**src/rtl/ssb_pkg.sv**
```systemverilog
// Shared definitions for the SSB sample aligner.
//   ssb_state_e   : aligner state (fill the delay line, then run)
//   MIN_MAX_DELAY : smallest legal buffer depth
//   is_pow2()     : elaboration-time check of the buffer depth
//   ch_lsb()      : LSB of channel ch in a packed multi-channel sample bus
package ssb_pkg;

    typedef enum logic {
        ST_FILL = 1'b0,
        ST_RUN  = 1'b1
    } ssb_state_e;

    localparam int unsigned MIN_MAX_DELAY = 2;

    function automatic bit is_pow2(input int unsigned v);
        return (v != 0) && ((v & (v - 1)) == 0);
    endfunction

    function automatic int unsigned ch_lsb(input int unsigned ch, input int unsigned dw);
        return ch * dw;
    endfunction

endpackage

```
**src/rtl/sdp_ram_rbw.sv**
```systemverilog
// Simple dual-port RAM: one write port and one read port with a registered
// read. A read and a write to the same address in the same cycle return the
// old contents (read-before-write). The read register holds its value when
// rd_en_i is low and clears on reset; the array itself has no reset.
//   clk_i, reset_i          : clock, async active-high reset (read register only)
//   wr_en_i/wr_addr_i/wr_data_i : write port
//   rd_en_i/rd_addr_i       : read request, data on rd_data_o next cycle
module sdp_ram_rbw #(
    parameter int unsigned WIDTH = 8,
    parameter int unsigned DEPTH = 64,
    parameter int unsigned AW    = $clog2(DEPTH)
) (
    input  logic             clk_i,
    input  logic             reset_i,
    input  logic             wr_en_i,
    input  logic [AW-1:0]    wr_addr_i,
    input  logic [WIDTH-1:0] wr_data_i,
    input  logic             rd_en_i,
    input  logic [AW-1:0]    rd_addr_i,
    output logic [WIDTH-1:0] rd_data_o
);

    logic [WIDTH-1:0] mem_q [DEPTH];
    logic [WIDTH-1:0] rd_data_q;

    always_ff @(posedge clk_i) begin
        if (wr_en_i) begin
            mem_q[wr_addr_i] <= wr_data_i;
        end
    end

    // Non-blocking semantics give the pre-write entry on an address collision.
    always_ff @(posedge clk_i or posedge reset_i) begin
        if (reset_i) begin
            rd_data_q <= '0;
        end else if (rd_en_i) begin
            rd_data_q <= mem_q[rd_addr_i];
        end
    end

    assign rd_data_o = rd_data_q;

endmodule

```
**src/rtl/ssb_sample_aligner.sv**
```systemverilog
// Delays NUM_CH antenna streams by a programmable number of valid samples
// (not clock cycles) and carries the PSS peak as a per-sample tag so that
// SSB_start_o leaves together with the delayed sample it belongs to.
//   clk_i, reset_i     : clock, async active-high reset
//   s_axis_in_*        : input samples, channel c at [c*IN_DW +: IN_DW]
//   peak_i             : PSS peak pulse, tagged onto the current/next valid sample
//   delay_i/delay_load_i : new delay (clamped to MAX_DELAY), restarts the fill
//   m_axis_out_*       : delayed samples, one beat per accepted input once filled
//   SSB_start_o        : tag of the output beat, qualified by tvalid
//   filled_o           : delay line primed (RUN)
//   peak_overrun_o     : sticky, a peak merged into an already pending one
//
// state   | meaning
// --------+-----------------------------------------------------------
// ST_FILL | writing samples, no output until D samples are stored
// ST_RUN  | every accepted sample writes one entry and emits sample k-D
module ssb_sample_aligner
    import ssb_pkg::*;
#(
    parameter int unsigned IN_DW     = 32,
    parameter int unsigned NUM_CH    = 1,
    parameter int unsigned MAX_DELAY = 64,
    parameter int unsigned DELAY_W   = $clog2(MAX_DELAY + 1)
) (
    input  logic                    clk_i,
    input  logic                    reset_i,
    input  logic [NUM_CH*IN_DW-1:0] s_axis_in_tdata,
    input  logic                    s_axis_in_tvalid,
    input  logic                    peak_i,
    input  logic [DELAY_W-1:0]      delay_i,
    input  logic                    delay_load_i,
    output logic [NUM_CH*IN_DW-1:0] m_axis_out_tdata,
    output logic                    m_axis_out_tvalid,
    output logic                    SSB_start_o,
    output logic                    filled_o,
    output logic                    peak_overrun_o
);

    localparam int unsigned DATA_W = NUM_CH * IN_DW;
    localparam int unsigned ENT_W  = DATA_W + 1;
    localparam int unsigned AW     = $clog2(MAX_DELAY);
    localparam bit MAX_DELAY_OK    = is_pow2(MAX_DELAY) && (MAX_DELAY >= MIN_MAX_DELAY);

    if (!MAX_DELAY_OK) begin : g_bad_max_delay
        $error("ssb_sample_aligner: MAX_DELAY must be a power of two >= 2");
    end

    ssb_state_e         state_q, state_d;
    logic [DELAY_W-1:0] delay_q, delay_d;
    logic [DELAY_W-1:0] fill_cnt_q, fill_cnt_d;
    logic [AW-1:0]      wr_ptr_q, wr_ptr_d;
    logic               pend_q, pend_d;
    logic               ovr_q, ovr_d;
    logic               out_valid_q, out_valid_d;
    logic               sel_byp_q, sel_byp_d;
    logic [ENT_W-1:0]   byp_q, byp_d;

    logic [DELAY_W-1:0] delay_clamp;
    logic [ENT_W-1:0]   wr_entry;
    logic [ENT_W-1:0]   ram_rdata;
    logic [ENT_W-1:0]   out_entry;
    logic [AW-1:0]      rd_addr;
    logic               ram_rd_en;

    assign delay_clamp = (delay_i > DELAY_W'(MAX_DELAY)) ? DELAY_W'(MAX_DELAY) : delay_i;
    assign wr_entry    = {peak_i | pend_q, s_axis_in_tdata};
    // D = MAX_DELAY truncates to 0 here, so the read hits the entry being
    // overwritten and the RAM's read-before-write returns the oldest sample.
    assign rd_addr     = wr_ptr_q - delay_q[AW-1:0];

    always_comb begin
        state_d     = state_q;
        delay_d     = delay_q;
        fill_cnt_d  = fill_cnt_q;
        wr_ptr_d    = wr_ptr_q;
        pend_d      = s_axis_in_tvalid ? 1'b0 : (pend_q | peak_i);
        ovr_d       = ovr_q | (peak_i & pend_q);
        out_valid_d = 1'b0;
        sel_byp_d   = sel_byp_q;
        byp_d       = byp_q;
        ram_rd_en   = 1'b0;

        if (s_axis_in_tvalid) begin
            wr_ptr_d = wr_ptr_q + AW'(1);
        end

        if (delay_load_i) begin
            delay_d    = delay_clamp;
            // A sample accepted together with the load is the first of the new fill.
            fill_cnt_d = s_axis_in_tvalid ? DELAY_W'(1) : '0;
            state_d    = (fill_cnt_d >= delay_clamp) ? ST_RUN : ST_FILL;
        end else begin
            case (state_q)
                ST_FILL: begin
                    if (fill_cnt_q == delay_q) begin
                        state_d = ST_RUN;
                    end else if (s_axis_in_tvalid) begin
                        fill_cnt_d = fill_cnt_q + DELAY_W'(1);
                        if (fill_cnt_d == delay_q) begin
                            state_d = ST_RUN;
                        end
                    end
                end
                ST_RUN: begin
                    if (s_axis_in_tvalid) begin
                        out_valid_d = 1'b1;
                        if (delay_q == '0) begin
                            sel_byp_d = 1'b1;
                            byp_d     = wr_entry;
                        end else begin
                            sel_byp_d = 1'b0;
                            ram_rd_en = 1'b1;
                        end
                    end
                end
                default: state_d = ST_FILL;
            endcase
        end
    end

    always_ff @(posedge clk_i or posedge reset_i) begin
        if (reset_i) begin
            state_q     <= ST_FILL;
            delay_q     <= '0;
            fill_cnt_q  <= '0;
            wr_ptr_q    <= '0;
            pend_q      <= 1'b0;
            ovr_q       <= 1'b0;
            out_valid_q <= 1'b0;
            sel_byp_q   <= 1'b0;
            byp_q       <= '0;
        end else begin
            state_q     <= state_d;
            delay_q     <= delay_d;
            fill_cnt_q  <= fill_cnt_d;
            wr_ptr_q    <= wr_ptr_d;
            pend_q      <= pend_d;
            ovr_q       <= ovr_d;
            out_valid_q <= out_valid_d;
            sel_byp_q   <= sel_byp_d;
            byp_q       <= byp_d;
        end
    end

    sdp_ram_rbw #(
        .WIDTH (ENT_W),
        .DEPTH (MAX_DELAY),
        .AW    (AW)
    ) u_ram (
        .clk_i     (clk_i),
        .reset_i   (reset_i),
        .wr_en_i   (s_axis_in_tvalid),
        .wr_addr_i (wr_ptr_q),
        .wr_data_i (wr_entry),
        .rd_en_i   (ram_rd_en),
        .rd_addr_i (rd_addr),
        .rd_data_o (ram_rdata)
    );

    // Both sources hold their value on idle cycles, so tdata holds as well.
    assign out_entry         = sel_byp_q ? byp_q : ram_rdata;
    assign m_axis_out_tdata  = out_entry[DATA_W-1:0];
    assign m_axis_out_tvalid = out_valid_q;
    assign SSB_start_o       = out_entry[DATA_W] & out_valid_q;
    assign filled_o          = (state_q == ST_RUN);
    assign peak_overrun_o    = ovr_q;

endmodule

```
**config.mk**
```make
export PLATFORM = ihp-sg13g2
export DESIGN_NAME = ssb_sample_aligner
export DESIGN_NICKNAME = d
export VERILOG_FILES = /design/src/rtl/ssb_pkg.sv /design/src/rtl/sdp_ram_rbw.sv /design/src/rtl/ssb_sample_aligner.sv
export SDC_FILE = /design/constraint.sdc
export NUM_CORES = 2
export LEC_CHECK = 0
export ABC_AREA = 0
export BUFFER_PORTS_ARGS = -buffer_cell sg13g2_buf_2
export CORE_MARGIN = 22
export CORE_UTILIZATION = 63
export DETAILED_ROUTE_END_ITERATION = 8
export PLACE_DENSITY_LB_ADDON = 0.05
export SLEW_MARGIN = 20
export SYNTH_ARGS = -nofsm -noshare
export SYNTH_HDL_FRONTEND = slang
export SYNTH_SLANG_ARGS = --single-unit
export TNS_END_PERCENT = 1
```
**constraint.sdc**
```tcl
create_clock -name clk_i -period 2 [get_ports clk_i]
set_input_delay 0 -clock clk_i [delete_from_list [all_inputs] [get_ports clk_i]]
set_output_delay 0 -clock clk_i [all_outputs]
set_load 0.005 [all_outputs]
```
==> impl_metrics.env <==
export IMPL_fin_nets=17400
export IMPL_cts_tree="done"
export IMPL_drv_cap=0
export IMPL_yosys_register_bits=2203
export IMPL_slew_violations=0
export IMPL_numCtsBuffers=357
export IMPL_hold_viol=0
export IMPL_synth_cells=13400
export IMPL_start_kind="register"
export IMPL_irDropWorstVdd_uv=27800
export IMPL_dpl_hpwl_um=449000
export IMPL_vias_per_cell=6.52
export IMPL_place_gp_congestion=0.518
export IMPL_htreeDepth=6
export IMPL_synthTopCellsByCount="2203 x dfrbpq_1, 2102 x mux2_1, 1361 x o21ai_1"
export IMPL_worst_slew_pin_slew_ps=599
export IMPL_max_clock_freq_mhz=415
export IMPL_synth_top_cell_by_area="dfrbpq_1"
export IMPL_ys_warn_count=1
export IMPL_seq_power_share_pct=43.4
export IMPL_dr_wl_metal3_um=258000
export IMPL_num_vias=113000
export IMPL_crit_family="compound AO/OA/AOI/OAI gates"
export IMPL_drv_fanout=1
export IMPL_combPwrFrac_pct=34.7
export IMPL_synth_main_ff_cell="dfrbpq_1"
export IMPL_ys_types=35
export IMPL_drtIter0Drc=9049
export IMPL_max_stage_delay_ps=420
export IMPL_antenna_found_initial=8
export IMPL_die_area_um2=424000
export IMPL_ys_seq_area_share_pct=46.4
export IMPL_yosysMostFrequentCell="dfrbpq_1"
export IMPL_violations="max-fanout violations, negative setup slack"
export IMPL_fin_ws_ps=-408
export IMPL_synth_area_um2=232000
export IMPL_core_area_um2=367000
export IMPL_finalCritPeriodShare_pct=120
export IMPL_grt_start_max_net_pins=17
export IMPL_area_growth_pct=22.6
export IMPL_status="finished, violations left"
export IMPL_worstSetupEndpointType="register"
export IMPL_clock_latency_ps=480
export IMPL_io_pins=80
export IMPL_period_minus_slack_ps=2410
export IMPL_top_layer="Metal5"
export IMPL_grt_overflow=0
export IMPL_dr_pass1_iters=5
export IMPL_die_h_um=651
export IMPL_track_usage_pct=17.1
export IMPL_rows=160
export IMPL_post_place_ws_ps=-720
export IMPL_power_density_nw_per_um2=699
export IMPL_arrival_ps=2700
export IMPL_critPathBufInv=6
export IMPL_wl_per_cell_um=33.8
export IMPL_swShare_pct=28.7
export IMPL_start_util_pct=63.3
export IMPL_rsz0062_at_grt="true"
export IMPL_synthTopCellsByArea="dfrbpq_1 46%, mux2_1 16%, o21ai_1 5.3%"
export IMPL_cts_sinks=2203
export IMPL_finClkSkew_ps=21.5
export IMPL_cp_max_fo=8
export IMPL_internal_power_mw=142
export IMPL_clockBufferDepth=4
export IMPL_routedLengthmetal2_um=280000
export IMPL_routed_wl_um=587000
export IMPL_grt_pass1_vias=109000
export IMPL_p_leak_nw=7440
export IMPL_crit_slowest_cell="a22oi_1"
export IMPL_worstSetupPathType="register to register"
export IMPL_p_sw_mw=57.2
export IMPL_path_cells="nand2b_2, a21o_2, xor2_1, buf_2, buf_8, buf_4, buf_16, buf_16, buf_8, mux4_1, a221oi_1, mux2_1, a22oi_1, nand4_1"
export IMPL_setup_viol=33
export IMPL_drc=0
export IMPL_grt_pass1_wl_um=854000
export IMPL_hold_class="input pin to register"
export IMPL_cts_root_buf="buf_16"
export IMPL_setup_tns_ps=-6760
export IMPL_wl_metal4_um=47800
export IMPL_clkSlewWorstSetupHoldPaths_ps=30
export IMPL_antenna_left=0
export IMPL_fp_dieW_um=651
export IMPL_clockPowerShare_pct=22.0
export IMPL_synth_top_area_share_pct=46.4
export IMPL_numPortBuffers=79
export IMPL_cp_required_ps=2290
export IMPL_drive_gt1_share_pct=11.0
export IMPL_relSlewSlack_pct=76.1
export IMPL_taps=0
export IMPL_synth_avg_cell_area_um2=17.3
## layer usage
layer / vias up / GRT usage, %
Metal5: - / 0.0134
Metal4: 93 / 2.00
Metal3: 5878 / 27.3
Metal2: 52900 / 40.4
Metal1: 54500 / -
## layout make-up
class                   count  area (um^2)
repair buffers           2947        35000
flip-flops and latches   2203       108000
multi-input cells        8913       104000
diodes                      1         5.44
tie cells                2112        15300
inverters                 801         4370
fillers                 14500        82300
clock buffers             402        18200
## timing repair
item	CTS	global route
setup endpoints to repair	370	270
pin swaps	46	40
gates resized for setup	123	105
setup buffers	29	11
endpoints found under the hold margin	641	0
hold buffers	58	0
## worst min-delay path, delay by kind of cell
family                 cells  cell delay, ps
AO/OA/AOI/OAI              1             130
buffers and inverters      2             460
## cells by family (layout without fill, tap and decap cells)
family                 count (synthesis)  after routing  synth area share [%]
buffers and inverters               2303           4150                  8.94
other                                  1           2113               0.00312
flip-flops                          2203           2203                  46.4
AO/OA/AOI/OAI                       3174           3174                  14.1
multiplexers                        2168           2168                  17.5
AND/OR/NAND/NOR                     3541           3541                  12.8
XOR/XNOR                              30             30                 0.187
## power by group through the flow
stage,clock (mW),combinational [mW],sequential [mW]
after floorplan,0,44.1,83.7
after global placement,0,63.3,85.9
after detailed placement,0,65.1,86.6
after CTS,43.6,66.9,86.2
after global routing,45.2,74.0,87.4
final,43.8,69.1,86.4
## worst paths after layout
path                       slack [ps]  cells past startpoint       start            endpoint
max                              -410                     14  delay_q[1]  u_ram.rd_data_o[6]
min                               160                      3      peak_i      peak_overrun_o
max reg2reg                      -410                     14  delay_q[1]  u_ram.rd_data_o[6]
min reg2reg                       290                      2   byp_q[32]           byp_q[32]
max in group asynchronous        1120                      4     reset_i  u_ram.rd_data_o[6]
min in group asynchronous         280                      2     reset_i  u_ram.rd_data_o[3]
## state kept, by name, indices dropped and copies added, names as in the netlist
register	cells
byp_q	33
sel_byp_q	1
pend_q	1
m_axis_out_tvalid	1
peak_overrun_o	1
fill_cnt_q	7
filled_o	1
u_ram.rd_data_o	33
u_ram.mem_q	2112
delay_q	7
wr_ptr_q	6
## through the flow
stage | total power [mW] | util, % | hold WS (ps) | cells | cell area, um^2
6_report | 199 | 77.6 | 164 | 17400 | 285000
5_1_grt | 207 | 77.6 | 18.6 | 17400 | 285000
4_1_cts | 197 | 77.4 | 5.83 | 17400 | 284000
3_5_place_dp | 152 | 71.9 | 199 | 16900 | 264000
3_3_place_gp | 149 | 71.8 | 202 | 16900 | 264000
2_1_floorplan | 128 | - | 103 | 15500 | 248000
## layout by cell type, fill, tap and decap left out, types with 4 or more instances in the layout
| cell type | instances |
|---|---|
| and2_1 | 4 |
| nor2b_1 | 595 |
| mux2_1 | 2094 |
| buf_1 | 1473 |
| xnor2_1 | 12 |
| tiehi | 2112 |
| buf_8 | 456 |
| mux4_1 | 66 |
| inv_1 | 800 |
| nor3_1 | 343 |
| or2_1 | 9 |
| a21oi_2 | 4 |
| nand2_1 | 1071 |
| a22oi_1 | 232 |
| nor2_2 | 5 |
| a221oi_1 | 662 |
| nand2b_1 | 608 |
| nor3_2 | 59 |
| nand3_1 | 407 |
| dlygate4sd3_1 | 58 |
| mux2_2 | 8 |
| nand4_1 | 36 |
| nor2_1 | 385 |
| a21oi_1 | 911 |
| dfrbpq_1 | 2200 |
| nand3b_1 | 4 |
| buf_4 | 249 |
| buf_16 | 473 |
| o21ai_1 | 1361 |
| buf_2 | 640 |
| nor2b_2 | 7 |
| xor2_1 | 18 |
No activity file was read; power rests on OpenSTA's default activity.
